$ cat src/rtl/fse_ctrl.sv
// Sequencing controller for the fractionally-spaced equalizer: derives the T/2,
// baud and tap-load strobes from one counter chain and runs the adaptation mode FSM.
module fse_ctrl #(
  parameter int CLK_PER_HALF = 4,
  parameter int NUM_TAPS     = 9,
  parameter int CMA_LEN      = 4096,
  parameter int UPD_DIV      = 1
) (
  input  logic       clk,
  input  logic       i_reset,
  input  logic       i_enable,
  input  logic       i_force_dd,
  input  logic       i_freeze,
  output logic       o_en_rx,
  output logic       o_ctrl,
  output logic       o_baud,
  output logic       o_en_taps,
  output logic       o_mode,
  output logic [2:0] o_state
);

  localparam int HALF_W = (CLK_PER_HALF > 1) ? $clog2(CLK_PER_HALF) : 1;
  localparam int FILL_W = (NUM_TAPS > 1) ? $clog2(NUM_TAPS) : 1;
  localparam int SYM_W  = (CMA_LEN > 1) ? $clog2(CMA_LEN) : 1;
  localparam int UPD_W  = (UPD_DIV > 1) ? $clog2(UPD_DIV) : 1;

  localparam logic [HALF_W-1:0] HALF_LAST = HALF_W'(CLK_PER_HALF - 1);
  localparam logic [HALF_W-1:0] HALF_ONE  = HALF_W'(1);
  localparam logic [FILL_W-1:0] FILL_LAST = FILL_W'(NUM_TAPS - 1);
  localparam logic [FILL_W-1:0] FILL_ONE  = FILL_W'(1);
  localparam logic [SYM_W-1:0]  SYM_LAST  = SYM_W'(CMA_LEN - 1);
  localparam logic [SYM_W-1:0]  SYM_ONE   = SYM_W'(1);
  localparam logic [UPD_W-1:0]  UPD_LAST  = UPD_W'(UPD_DIV - 1);
  localparam logic [UPD_W-1:0]  UPD_ONE   = UPD_W'(1);

  typedef enum logic [2:0] {
    ST_IDLE = 3'd0,
    ST_FILL = 3'd1,
    ST_CMA  = 3'd2,
    ST_DD   = 3'd3,
    ST_HOLD = 3'd4
  } state_t;

  state_t            state_r;
  state_t            state_nxt_s;
  logic [HALF_W-1:0] half_cnt_r;
  logic              phase_r;
  logic [FILL_W-1:0] fill_cnt_r;
  logic [SYM_W-1:0]  sym_cnt_r;
  logic [UPD_W-1:0]  upd_cnt_r;
  logic              saved_dd_r;
  logic              saved_dd_nxt_s;

  logic              wrap_s;
  logic              baud_s;
  logic              fill_done_s;
  logic              dd_cond_s;
  logic              run_nxt_s;
  logic              adapt_nxt_s;
  logic              tap_evt_s;
  logic              mode_nxt_s;

  assign o_state = state_r;

  // Strobe and transition conditions derived from the current counter chain.
  always_comb begin
    wrap_s      = (state_r != ST_IDLE) && (half_cnt_r == HALF_LAST);
    baud_s      = wrap_s && phase_r;
    fill_done_s = (state_r == ST_FILL) && wrap_s && (fill_cnt_r == FILL_LAST);
    dd_cond_s   = (state_r == ST_CMA) &&
                  (i_force_dd || (baud_s && (sym_cnt_r == SYM_LAST)));
  end

  // Next-state selection; a dropped enable overrides every other transition.
  always_comb begin
    state_nxt_s = state_r;
    if (!i_enable) begin
      state_nxt_s = ST_IDLE;
    end else begin
      case (state_r)
        ST_IDLE: state_nxt_s = ST_FILL;
        ST_FILL: begin
          if (fill_done_s) begin
            state_nxt_s = ST_CMA;
          end else begin
            state_nxt_s = ST_FILL;
          end
        end
        ST_CMA: begin
          if (i_freeze) begin
            state_nxt_s = ST_HOLD;
          end else if (dd_cond_s) begin
            state_nxt_s = ST_DD;
          end else begin
            state_nxt_s = ST_CMA;
          end
        end
        ST_DD: begin
          if (i_freeze) begin
            state_nxt_s = ST_HOLD;
          end else begin
            state_nxt_s = ST_DD;
          end
        end
        ST_HOLD: begin
          if (i_freeze) begin
            state_nxt_s = ST_HOLD;
          end else if (saved_dd_r) begin
            state_nxt_s = ST_DD;
          end else begin
            state_nxt_s = ST_CMA;
          end
        end
        default: state_nxt_s = ST_IDLE;
      endcase
    end
  end

  // Saved mode and the registered-output qualifiers; strobes follow the state they appear in.
  always_comb begin
    saved_dd_nxt_s = saved_dd_r;
    if (state_nxt_s == ST_IDLE) begin
      saved_dd_nxt_s = 1'b0;
    end else if (((state_r == ST_CMA) || (state_r == ST_DD)) && (state_nxt_s == ST_HOLD)) begin
      // A CMA->DD condition coinciding with freeze makes HOLD resume in DD.
      saved_dd_nxt_s = (state_r == ST_DD) || dd_cond_s;
    end else begin
      saved_dd_nxt_s = saved_dd_r;
    end
    run_nxt_s   = (state_nxt_s != ST_IDLE);
    adapt_nxt_s = (state_nxt_s == ST_CMA) || (state_nxt_s == ST_DD);
    tap_evt_s   = baud_s && adapt_nxt_s;
    mode_nxt_s  = (state_nxt_s == ST_DD) || ((state_nxt_s == ST_HOLD) && saved_dd_nxt_s);
  end

  // Counter chain: half counter, phase bit, fill/symbol/update counters.
  always_ff @(posedge clk) begin
    if (i_reset) begin
      half_cnt_r <= '0;
      phase_r    <= 1'b0;
      fill_cnt_r <= '0;
      sym_cnt_r  <= '0;
      upd_cnt_r  <= '0;
    end else if ((state_r == ST_IDLE) || (state_nxt_s == ST_IDLE)) begin
      half_cnt_r <= '0;
      phase_r    <= 1'b0;
      fill_cnt_r <= '0;
      sym_cnt_r  <= '0;
      upd_cnt_r  <= '0;
    end else begin
      if (wrap_s) begin
        half_cnt_r <= '0;
        phase_r    <= ~phase_r;
      end else begin
        half_cnt_r <= half_cnt_r + HALF_ONE;
      end
      if ((state_r == ST_FILL) && wrap_s) begin
        fill_cnt_r <= fill_done_s ? '0 : (fill_cnt_r + FILL_ONE);
      end
      // Only symbols that stay in CMA count; the terminal symbol leaves CMA instead.
      if (baud_s && (state_r == ST_CMA) && (state_nxt_s == ST_CMA)) begin
        sym_cnt_r <= sym_cnt_r + SYM_ONE;
      end
      if (tap_evt_s) begin
        upd_cnt_r <= (upd_cnt_r == UPD_LAST) ? '0 : (upd_cnt_r + UPD_ONE);
      end
    end
  end

  // State, saved mode and registered outputs, all updated on the same edge.
  always_ff @(posedge clk) begin
    if (i_reset) begin
      state_r    <= ST_IDLE;
      saved_dd_r <= 1'b0;
      o_en_rx    <= 1'b0;
      o_ctrl     <= 1'b0;
      o_baud     <= 1'b0;
      o_en_taps  <= 1'b0;
      o_mode     <= 1'b0;
    end else begin
      state_r    <= state_nxt_s;
      saved_dd_r <= saved_dd_nxt_s;
      o_en_rx    <= run_nxt_s;
      o_ctrl     <= wrap_s && run_nxt_s;
      o_baud     <= baud_s && run_nxt_s;
      o_en_taps  <= tap_evt_s && (upd_cnt_r == UPD_LAST);
      o_mode     <= mode_nxt_s;
    end
  end

endmodule

$ cat config.mk
export PLATFORM = asap7
export DESIGN_NAME = fse_ctrl
export DESIGN_NICKNAME = d
export VERILOG_FILES = /design/src/rtl/fse_ctrl.sv
export SDC_FILE = /design/constraint.sdc
export NUM_CORES = 1
export LEC_CHECK = 0
export ABC_CLOCK_PERIOD_IN_PS = 480
export BUFFER_PORTS_ARGS = -buffer_cell BUFx4_ASAP7_75t_R
export CAP_MARGIN = 20
export CORE_MARGIN = 1
export CORE_UTILIZATION = 35
export CORNER = TC
export DETAILED_ROUTE_END_ITERATION = 12
export PLACE_DENSITY = 0.55
export REMOVE_ABC_BUFFERS = 1
export SLEW_MARGIN = 15
export SYNTH_ARGS = -nofsm -noshare
export SYNTH_HDL_FRONTEND = slang
export SYNTH_SLANG_ARGS = --single-unit
$ cat constraint.sdc
# times in ps, capacitances in fF
create_clock -name clk -period 480 [get_ports clk]
set_input_delay 96 -clock clk [delete_from_list [all_inputs] [get_ports clk]]
set_output_delay 96 -clock clk [all_outputs]
set_load 2 [all_outputs]
==> impl_metrics.env, run 1 <==
export IMPL_powerDensity_mw_per_mm2=4220
export IMPL_clock_root_buffer="BUFx2"
export IMPL_crit_path_start_kind="register"
export IMPL_die_h_um=10.0
export IMPL_drtPass1Iterations=4
export IMPL_max_slew_margin_pct=67.5
export IMPL_gp_congestion=0.554
export IMPL_core_um2=62.6
export IMPL_fmax_mhz=2720
export IMPL_ys_types=33
export IMPL_overflow=0
export IMPL_end_kind="register"
export IMPL_routed_wl_um=367
export IMPL_clkLatencyLatePin_ps=53
export IMPL_setup_violations=0
export IMPL_synth_area_leader_cell="DFFHQNx1"
export IMPL_syn_area_per_cell_um2=0.129
export IMPL_maxCapViolations=0
export IMPL_finalCriticalPeriod_ps=368
export IMPL_synth_area_leaders="DFFHQNx1 36%, INVx1 5.2%, AO31x2 5.2%"
export IMPL_die_area_um2=101
export IMPL_fill_cells=301
export IMPL_io_pins=13
export IMPL_irDropWorstVdd_mv=1.13
export IMPL_r2r_slack_ps=112
export IMPL_cts_hold_buf=0
export IMPL_num_vias=1435
export IMPL_num_rows=29
export IMPL_grt_pass1_vias=1471
export IMPL_ant_nets=0
export IMPL_final_seq_area_um2=8.16
export IMPL_slew_viol_final=0
export IMPL_route_detailed_drc=0
export IMPL_multiInputGateArea_um2=12.1
export IMPL_holdCritPathClass="register to register"
export IMPL_finalSetupTns_ps=0
export IMPL_htree_levels=1
export IMPL_dp_slack_ps=115
export IMPL_path_class="register to register"
export IMPL_synthArstFlopShare_pct=0
export IMPL_postCtsSetupRepairBufs=0
export IMPL_postCtsResizedCells=0
export IMPL_dp_final_hpwl_um=281
export IMPL_port_buffers=12
export IMPL_synth_ff_type="DFFHQNx1"
export IMPL_worstPathArrival_ps=410
export IMPL_viasPerCell=6.05
export IMPL_diodes=0
export IMPL_fin_nets=185
export IMPL_cts_sinks=28
export IMPL_p_leak_nw=21.2
export IMPL_cts_made_buffers=3
export IMPL_synth_seq_cells=28
export IMPL_status="complete, no violations"
export IMPL_rsz0062_at_grt="false"
export IMPL_yosysWarnings=1
export IMPL_clkSlewWorstSetupHoldPaths_ps=47
export IMPL_seq_area_frac_synth_pct=36.2
export IMPL_hold_viol=0
export IMPL_drive_gt1_share_pct=30.7
export IMPL_area_growth_synth_to_final_pct=9.44
export IMPL_drt_iter0_markers=9
export IMPL_grt_pass1_wl_um=616
export IMPL_path_max_fanout=11
export IMPL_synth_top_cell_area_share_pct=36.2
export IMPL_skew_ps=5.44
export IMPL_initial_core_util_pct=36.0
export IMPL_setup_ws_ps=112
export IMPL_mappedNetlistArea_um2=22.5
export IMPL_die_x_um=10.0
export IMPL_tightestPinTransition_ps=104
export IMPL_finalCritPeriodShare_pct=76.7
export IMPL_grt_usage_pct=4.69
export IMPL_clockBufferDepth=2
export IMPL_cts_tree="built"
export IMPL_wl_per_cell_um=1.55
export IMPL_crit_required_ps=522
export IMPL_syn_inst=175
export IMPL_grt_max_degree=16
==> cell families after synthesis <==
group / after synthesis / synth area share (%)
AOI/OAI and AO/OA: 27 / 17.2
xor gates and xnor gates: 2 / 1.42
buffers and inverters: 39 / 10.2
DFF: 28 / 36.2
and+or+nand+nor: 79 / 34.9
==> cells in the mapped netlist (3+ instances only) <==
cell type / number
OR3x1: 12
AO31x2: 5
OR2x2: 6
AND2x2: 6
AO21x1: 9
AND3x2: 5
NOR3x1: 4
AND3x1: 9
NOR2x1: 7
OR4x2: 3
NAND2x1: 7
INVx1: 27
DFFHQNx1: 28
AND4x1: 4
BUFx2: 7
OR4x1: 5
OA31x2: 4
==> worst paths after layout <==
path	start	depth (start not counted)	endpoint
min	sym_cnt_r[11]$_SDFFE_PP0P_	1	sym_cnt_r[11]$_SDFFE_PP0P_
max	sym_cnt_r[1]$_SDFFE_PP0P_	6	sym_cnt_r[10]$_SDFFE_PP0P_
min reg2reg	sym_cnt_r[11]$_SDFFE_PP0P_	1	sym_cnt_r[11]$_SDFFE_PP0P_
max reg2reg	sym_cnt_r[1]$_SDFFE_PP0P_	6	sym_cnt_r[10]$_SDFFE_PP0P_
==> through the flow <==
stage,instance area [um2],hold slack (ps),power (mW),util (%),std cells
final,24.7,55.3,0.104,39.4,237
after global routing,24.7,57.5,0.107,39.4,237
after floorplan,21.4,52.6,0.0745,-,163
after detailed placement,24.3,56.4,0.0765,38.9,233
after CTS,24.7,55.3,0.105,39.4,237
after global placement,24.3,57.2,0.0765,38.9,233
==> registers in the layout, indices dropped and copies added (netlist names), 2 cells and up <==
signal      cells
o_state         3
sym_cnt_r      12
fill_cnt_r      4
half_cnt_r      2
==> per-layer routing <==
metal	vias up	global-route usage, %	wire [um]
M1	605	-	-
M3	45	10.3	192
M6	0	0	0
M2	774	9.77	144
M4	11	1.55	18
M5	0	0.979	11
M7	-	0	0
==> area by class of cell <==
| cell class | instances | share of cell area, % |
|---|---|---|
| Multi-Input combinational cell | 108 | 48.9 |
| Sequential cell | 28 | 33.1 |
| Tap cell | 58 | 6.86 |
| Timing Repair Buffer | 12 | 4.96 |
| Inverter | 27 | 4.79 |
| Clock buffer | 4 | 1.36 |
==> worst max-delay path, cell delays in order (launching register included) <==
cell and delay, ps:
DFFHQNx1 73, OR5x1 60, OR3x2 48, OR5x1 54
NAND3x1 54, OA31x2 47, OA21x2 21
==> placed cells by master (no fill, tap or decap), types with 3 or more instances in the layout <==
cell      count
BUFx2         3
OR4x1         5
AND2x2        6
OA31x2        4
NAND2x1       7
AND3x2        5
AND3x1        9
AO21x1        9
NOR3x1        4
NOR2x1        7
AO31x2        5
AND4x1        4
BUFx4        12
OR4x2         3
INVx1        27
OR2x2         6
OR3x1        12
DFFHQNx1     28
==> report_power, final <==
part,total (mW),switching [mW],internal (mW)
clock,0.0309,0.0206,0.0103
combinational,0.00415,0.00218,0.00195
sequential,0.0691,0.000552,0.0685
total,0.104,0.0233,0.0808
Note: power is estimated with default switching activity, not from simulation.
==> run 2: changes to the inputs <==
--- a/config.mk
+++ b/config.mk
@@ -5,14 +5,15 @@
 export SDC_FILE = /design/constraint.sdc
 export NUM_CORES = 1
 export LEC_CHECK = 0
-export ABC_CLOCK_PERIOD_IN_PS = 480
+export ABC_AREA = 1
+export ABC_CLOCK_PERIOD_IN_PS = 330
 export BUFFER_PORTS_ARGS = -buffer_cell BUFx4_ASAP7_75t_R
 export CAP_MARGIN = 20
 export CORE_MARGIN = 1
 export CORE_UTILIZATION = 35
 export CORNER = TC
 export DETAILED_ROUTE_END_ITERATION = 12
-export PLACE_DENSITY = 0.55
+export PLACE_DENSITY = 0.57
 export REMOVE_ABC_BUFFERS = 1
 export SLEW_MARGIN = 15
 export SYNTH_ARGS = -nofsm -noshare
==> constraint.sdc (replaced) <==
# times in ps, capacitances in fF
create_clock -name clk -period 330 [get_ports clk]
set_input_delay 66 -clock clk [delete_from_list [all_inputs] [get_ports clk]]
set_output_delay 66 -clock clk [all_outputs]
set_load 2 [all_outputs]
==> run 2 against run 1 <==
  * Worst hold slack worse by 31 ps
  * Sequential power grew 46%
  * Final area rose by 19%
  * Cell count rose by 20%
  * Area after synthesis is 15% higher
  * Core utilization grew 1.6 points
  * Largest power group unchanged
  * Highest routed layer unchanged
==> impl_metrics.env, run 2 <==
export IMPL_grt_pass1_vias=1524
export IMPL_core_um2=71.4
export IMPL_holdPathStages=2
export IMPL_grt_max_degree=17
export IMPL_htree_levels=1
export IMPL_cp_num_buf_inv=3
export IMPL_final_cell_mix="32 x INVx1, 27 x DFFHQNx1, 19 x AOI21x1"
export IMPL_syn_area_per_cell_um2=0.130
export IMPL_clkLatencyLatePin_ps=55
export IMPL_synth_common_cells="32 x INVx1, 28 x DFFHQNx1, 19 x AOI21x1"
export IMPL_grtUsagem4_pct=1.56
export IMPL_num_vias=1589
export IMPL_mappedNetlistArea_um2=25.9
export IMPL_cts_sinks=28
export IMPL_initial_core_util_pct=36.3
export IMPL_drive_gt1_share_pct=29.3
export IMPL_cts_tree="built"
export IMPL_powerDensity_mw_per_mm2=5320
export IMPL_seq_power_share_pct=64.6
export IMPL_wl_per_cell_um=1.38
export IMPL_area_growth_synth_to_final_pct=13.1
export IMPL_clockBufferDepth=2
export IMPL_clock_root_buffer="BUFx2"
export IMPL_hold_viol=0
export IMPL_grtUsagem3_pct=8.96
export IMPL_final_common_cell="INVx1"
export IMPL_die_h_um=10.6
export IMPL_busiest_layer="M2"
export IMPL_skew_ps=7.67
export IMPL_port_buffers=12
export IMPL_diodes=0
export IMPL_postLayoutCoreUtil_pct=41.0
export IMPL_dpl_instance_area_um2=28.9
export IMPL_cts_hold_buf=0
export IMPL_synth_most_common_cell="INVx1"
export IMPL_synth_area_leaders="DFFHQNx1 32%, AOI21x1 8.6%, NAND3x1 8.0%"
export IMPL_ant_nets=0
export IMPL_critPathSlowestCell="DFFHQNx1"
export IMPL_die_x_um=10.6
export IMPL_hold_end="o_en_rx$_SDFF_PP0_"
export IMPL_setup_ws_ps=13.8
export IMPL_largest_register_ffs=12
export IMPL_internal_power_mw=0.115
export IMPL_path_delay_family="simple AND/OR/NAND/NOR gates"
export IMPL_whs_ps=24.1
export IMPL_stdcell_area_um2=29.3
export IMPL_max_slew_margin_pct=78.6
export IMPL_clockPowerShare_pct=28.0
export IMPL_m2_usage_pct=10.8
export IMPL_finalCriticalPeriod_ps=316
export IMPL_routed_wl_um=391
export IMPL_tightestPinTransition_ps=68.5
export IMPL_synth_top_cell_area_share_pct=31.5
export IMPL_synthArstFlopShare_pct=0
export IMPL_fmax_mhz=3160
export IMPL_irDropWorstVdd_mv=2.21
export IMPL_crit_chain="BUFx3 > INVx4 > NOR2x1 > AND3x1 > INVx1 > OAI21x1 > NOR2x2 > AO21x1 > NOR2x1"
export IMPL_reg2reg_from="o_state[2]$_SDFF_PP0_"
export IMPL_max_stage_delay_ps=73
export IMPL_worstPathArrival_ps=358
export IMPL_finalCritPeriodShare_pct=95.8
export IMPL_num_rows=31
export IMPL_route_detailed_drc=0
export IMPL_io_pins=13
export IMPL_cts_made_buffers=3
export IMPL_r2r_slack_ps=14
export IMPL_overflow=0
export IMPL_status="complete, no violations"
export IMPL_syn_inst=200
export IMPL_grt_pass1_wl_um=673
export IMPL_drtPass1Iterations=2
export IMPL_crit_required_ps=372
export IMPL_power_frac_comb_pct=7.4
export IMPL_maxCapViolations=0
export IMPL_path_common_cell="NOR2x1"
export IMPL_setup_violations=0
export IMPL_gp_congestion=0.538
export IMPL_dp_final_hpwl_um=308
export IMPL_die_area_um2=112
export IMPL_grt_usage_pct=4.54
export IMPL_holdCritPathClass="primary input to register"
export IMPL_dp_slack_ps=16.9
export IMPL_p_leak_nw=25.2
export IMPL_swShare_pct=26.0
export IMPL_ff2ff_path_depth=9
export IMPL_clkSlewWorstSetupHoldPaths_ps=54
export IMPL_timing_rr_end="sym_cnt_r[3]$_SDFFE_PP0P_"
export IMPL_seq_area_frac_synth_pct=31.5
export IMPL_synth_area_leader_cell="DFFHQNx1"
export IMPL_hp_start="i_reset"
export IMPL_rsz0062_at_grt="false"
export IMPL_synth_ff_type="DFFHQNx1"
export IMPL_viasPerCell=5.60
export IMPL_slew_viol_final=0
export IMPL_p_total_mw=0.156
export IMPL_path_max_fanout=7
export IMPL_path_class="register to register"
export IMPL_yosysWarnings=1
export IMPL_crit_path_start_kind="register"
export IMPL_p_switching_mw=0.0405
export IMPL_drt_iter0_markers=51
export IMPL_regMostFlops="sym_cnt_r"
export IMPL_synth_seq_cells=28
export IMPL_end_kind="register"
export IMPL_fin_nets=228
export IMPL_ys_types=26
-- run 2: cell count changes after synthesis, sizes merged, moves of 9 or more --
cell / delta
AND2: +10
AOI21: +17
INV: +9
NAND2: +9
NAND3: +13
NOR2: +15
OAI21: +12
OR3: -14
-- run 2: worst max path at each step --
| stage | startpoint | to | slack, ps | cells past startpoint |
|---|---|---|---|---|
| detailed placement | o_state[2]$_SDFF_PP0_ | sym_cnt_r[3]$_SDFFE_PP0P_ | 17 | 9 |
| floorplan | o_state[2]$_SDFF_PP0_ | sym_cnt_r[3]$_SDFFE_PP0P_ | -14 | 8 |
| finish | o_state[2]$_SDFF_PP0_ | sym_cnt_r[3]$_SDFFE_PP0P_ | 14 | 9 |
| global placement | o_state[0]$_SDFF_PP0_ | sym_cnt_r[4]$_SDFFE_PP0P_ | 16 | 8 |
| CTS | o_state[0]$_SDFF_PP0_ | sym_cnt_r[7]$_SDFFE_PP0P_ | 8 | 8 |
| global route | o_state[2]$_SDFF_PP0_ | sym_cnt_r[3]$_SDFFE_PP0P_ | 2 | 9 |
-- run 2: kinds of logic (layout without fill, tap and decap cells) --
| group | after synthesis | in the layout | share of synthesized area (%) |
|---|---|---|---|
| buffers and inverters | 41 | 62 | 10.2 |
| flip-flops | 28 | 28 | 31.5 |
| AO/OA/AOI/OAI | 39 | 39 | 17.2 |
| XOR/XNOR | 6 | 6 | 3.71 |
| AND/OR/NAND/NOR | 86 | 87 | 37.4 |
-- run 2: area by class of cell --
type                            count  area (um2)
Fill cell                         362        42.1
Multi-Input combinational cell    132        15.3
Sequential cell                    28        8.18
Timing Repair Buffer               22        2.10
Tap cell                           62        1.81
Inverter                           36        1.68
Clock buffer                        3       0.219
Clock inverter                      1      0.0729
-- run 2: routing by layer --
metal / part of all wire, % / vias to the layer above / routed length [um]
M1: - / 676 / -
M2: 45 / 870 / 174
M3: 49 / 36 / 192
M4: 4.3 / 7 / 17
M5: 1.5 / 0 / 6
M6: 0 / 0 / 0
M7: 0 / - / 0
-- run 2: stage by stage --
| step | setup TNS (ps) | std cells |
|---|---|---|
| after global placement | 0 | 279 |
| after global routing | 0 | 284 |
| after floorplan | -100 | 195 |
| after CTS | 0 | 283 |
| after detailed placement | 0 | 279 |
| final | 0 | 284 |
-- run 2: power by group through the flow --
stage	Combinational, mW	Sequential [mW]	Clock, mW
2_1_floorplan	0.00730	0.105	0
3_3_place_gp	0.0115	0.105	0
3_5_place_dp	0.0114	0.105	0
4_1_cts	0.0115	0.101	0.0451
5_1_grt	0.0122	0.101	0.0475
6_report	0.0115	0.101	0.0436
-- run 2: what timing repair did --
action	in CTS	in global routing
setup buffers	0	0
setup endpoints to repair	0	6
gates resized for setup	0	2
==> run 3: changes to the inputs <==
--- a/config.mk
+++ b/config.mk
@@ -7,13 +7,13 @@
 export LEC_CHECK = 0
 export ABC_AREA = 1
 export ABC_CLOCK_PERIOD_IN_PS = 330
-export BUFFER_PORTS_ARGS = -buffer_cell BUFx4_ASAP7_75t_R
 export CAP_MARGIN = 20
 export CORE_MARGIN = 1
 export CORE_UTILIZATION = 35
 export CORNER = TC
 export DETAILED_ROUTE_END_ITERATION = 12
-export PLACE_DENSITY = 0.57
+export DONT_BUFFER_PORTS = 1
+export PLACE_DENSITY = 0.55
 export REMOVE_ABC_BUFFERS = 1
 export SLEW_MARGIN = 15
 export SYNTH_ARGS = -nofsm -noshare
==> constraint.sdc (replaced) <==
# times in ps, capacitances in fF
create_clock -name clk -period 330 [get_ports clk]
set_input_delay 66 -clock clk [delete_from_list [all_inputs] [get_ports clk]]
set_output_delay 66 -clock clk [all_outputs]
set_load 10 [all_outputs]
==> run 3 against run 2 <==
  * Maximum frequency is 0.77% higher
  * Die area did not move
  * Sequential power about the same
  * Wire length increased by 0.26%
  * Clock-buffer cell count is the same
  * Sequential cell count unchanged
  * First-iteration DRC count down 43%
  * Power shrank 4.0%
  * Global-route usage up 0.080 points
  * Clock power fell by 12%
  * Clock skew decreased by 2.4 ps
  * Largest cell class unchanged
  * Largest power group unchanged
==> impl_metrics.env, run 3 (synthesized netlist as in run 2, its figures left out) <==
export IMPL_cp_num_cells=11
export IMPL_setup_violations=0
export IMPL_area_growth_synth_to_final_pct=9.62
export IMPL_tightestPinTransition_ps=96.0
export IMPL_dpl_instance_area_um2=28.2
export IMPL_path_delay_family="flip-flops"
export IMPL_cts_sinks=28
export IMPL_irDropWorstVdd_mv=1.75
export IMPL_clkSlewWorstSetupHoldPaths_ps=46
export IMPL_diodes=0
export IMPL_port_buffers=0
export IMPL_cp_num_buf_inv=3
export IMPL_finalCritPeriodShare_pct=95.1
export IMPL_critPathSlowestCell="DFFHQNx1"
export IMPL_skew_ps=5.27
export IMPL_routed_wl_um=392
export IMPL_p_total_mw=0.150
export IMPL_end_kind="register"
export IMPL_cts_tree="built"
export IMPL_grtUsagem3_pct=8.87
export IMPL_largest_register_ffs=12
export IMPL_overflow=0
export IMPL_regMostFlops="sym_cnt_r"
export IMPL_drive_gt1_share_pct=25.8
export IMPL_fin_nets=220
export IMPL_timing_rr_end="sym_cnt_r[0]$_SDFFE_PP0P_"
export IMPL_postLayoutCoreUtil_pct=39.8
export IMPL_io_pins=13
export IMPL_busiest_layer="M2"
export IMPL_die_h_um=10.6
export IMPL_die_x_um=10.6
export IMPL_powerDensity_mw_per_mm2=5270
export IMPL_postCtsResizedCells=0
export IMPL_num_vias=1500
export IMPL_crit_chain="BUFx3 > INVx4 > NOR2x1 > AOI21x1 > OAI21x1 > NOR2x1 > OAI21x1 > NOR2x2 > BUFx6f > NAND3x1 > AOI21x1"
export IMPL_status="complete, no violations"
export IMPL_cts_made_buffers=3
export IMPL_hold_viol=0
export IMPL_hp_start="i_reset"
export IMPL_clock_root_buffer="BUFx2"
export IMPL_maxCapViolations=0
export IMPL_grt_pass1_vias=1416
export IMPL_clkLatencyLatePin_ps=51
export IMPL_final_cell_mix="32 x INVx1, 28 x DFFHQNx1, 19 x AOI21x1"
export IMPL_die_area_um2=112
export IMPL_initial_core_util_pct=36.3
export IMPL_finalCriticalPeriod_ps=314
export IMPL_crit_path_start_kind="register"
export IMPL_final_common_cell="INVx1"
export IMPL_dp_slack_ps=21.9
export IMPL_slew_viol_final=0
export IMPL_viasPerCell=5.45
export IMPL_r2r_slack_ps=16
export IMPL_fmax_mhz=3190
export IMPL_max_stage_delay_ps=82
export IMPL_reg2reg_from="o_state[2]$_SDFF_PP0_"
export IMPL_core_um2=71.4
export IMPL_rsz0062_at_grt="false"
export IMPL_grt_pass1_wl_um=665
export IMPL_drtPass1Iterations=3
export IMPL_clockBufferDepth=2
export IMPL_ff2ff_path_depth=11
export IMPL_finalSetupTns_ps=0
export IMPL_drt_iter0_markers=29
export IMPL_grt_usage_pct=4.62
export IMPL_holdCritPathClass="primary input to register"
export IMPL_path_max_fanout=8
export IMPL_crit_required_ps=366
export IMPL_htree_levels=1
export IMPL_worstPathArrival_ps=350
export IMPL_route_detailed_drc=0
export IMPL_m2_usage_pct=11.0
export IMPL_p_leak_nw=24.0
export IMPL_gp_congestion=0.538
export IMPL_crit_end="sym_cnt_r[0]$_SDFFE_PP0P_"
export IMPL_setup_ws_ps=16.2
export IMPL_ant_nets=0
export IMPL_stdcell_area_um2=28.4
export IMPL_grtUsagem4_pct=1.67
export IMPL_dp_final_hpwl_um=321
export IMPL_fill_cells=362
export IMPL_cts_hold_buf=0
export IMPL_path_class="register to register"
export IMPL_postCtsSetupRepairBufs=0
export IMPL_grt_max_degree=15
export IMPL_wl_per_cell_um=1.43
export IMPL_num_rows=31
export IMPL_max_slew_margin_pct=70.0
export IMPL_startpoint="o_state[2]$_SDFF_PP0_"
## run 3: layout make-up
class                      instances  area [um2]  area share, %
clock buffer                       3       0.219          0.770
inverter                          36        1.68           5.90
multi-input combinational        131        15.1           53.2
sequential                        28        8.16           28.7
tap                               62        1.81           6.37
timing repair buffer              15        1.43           5.03
## run 3: per-stage QoR
step                hold slack (ps)  std cells
finish                         4.46        275
CTS                            2.78        275
detailed placement             54.2        272
floorplan                      52.2        195
global route                   1.15        275
global placement               54.1        272
## run 3: worst min path at each step
stage                            endpoint  depth (start not counted)  slack [ps]
2_1_floorplan  sym_cnt_r[10]$_SDFFE_PP0P_                          1          52
3_3_place_gp   sym_cnt_r[10]$_SDFFE_PP0P_                          1          54
3_5_place_dp   sym_cnt_r[10]$_SDFFE_PP0P_                          1          54
4_1_cts                o_en_rx$_SDFF_PP0_                          1           3
5_1_grt                o_en_rx$_SDFF_PP0_                          1           1
6_report               o_en_rx$_SDFF_PP0_                          1           4
## run 3: routing by layer
layer / wire (um) / share of wire [%]
M2: 176 / 45
M3: 182 / 46
M4: 25 / 6.4
M5: 7 / 1.8
M6: 0 / 0
M7: 0 / 0
## run 3: power breakdown
part / internal (mW) / leakage (nW) / switching, mW / total, mW
logic: 0.00369 / 17.7 / 0.00733 / 0.0110
registers: 0.0998 / 6.14 / 0.000510 / 0.100
clock network: 0.00959 / 0.205 / 0.0288 / 0.0383
total: 0.113 / 24.0 / 0.0366 / 0.150
## run 3: worst register-to-register path, stage delays in order, from the launching register on
cell and delay, ps:
DFFHQNx1 82, BUFx3 35, INVx4 10, NOR2x1 17, AOI21x1 17, OAI21x1 12, NOR2x1 15, OAI21x1 20
NOR2x2 31, BUFx6f 34, NAND3x1 13, AOI21x1 13
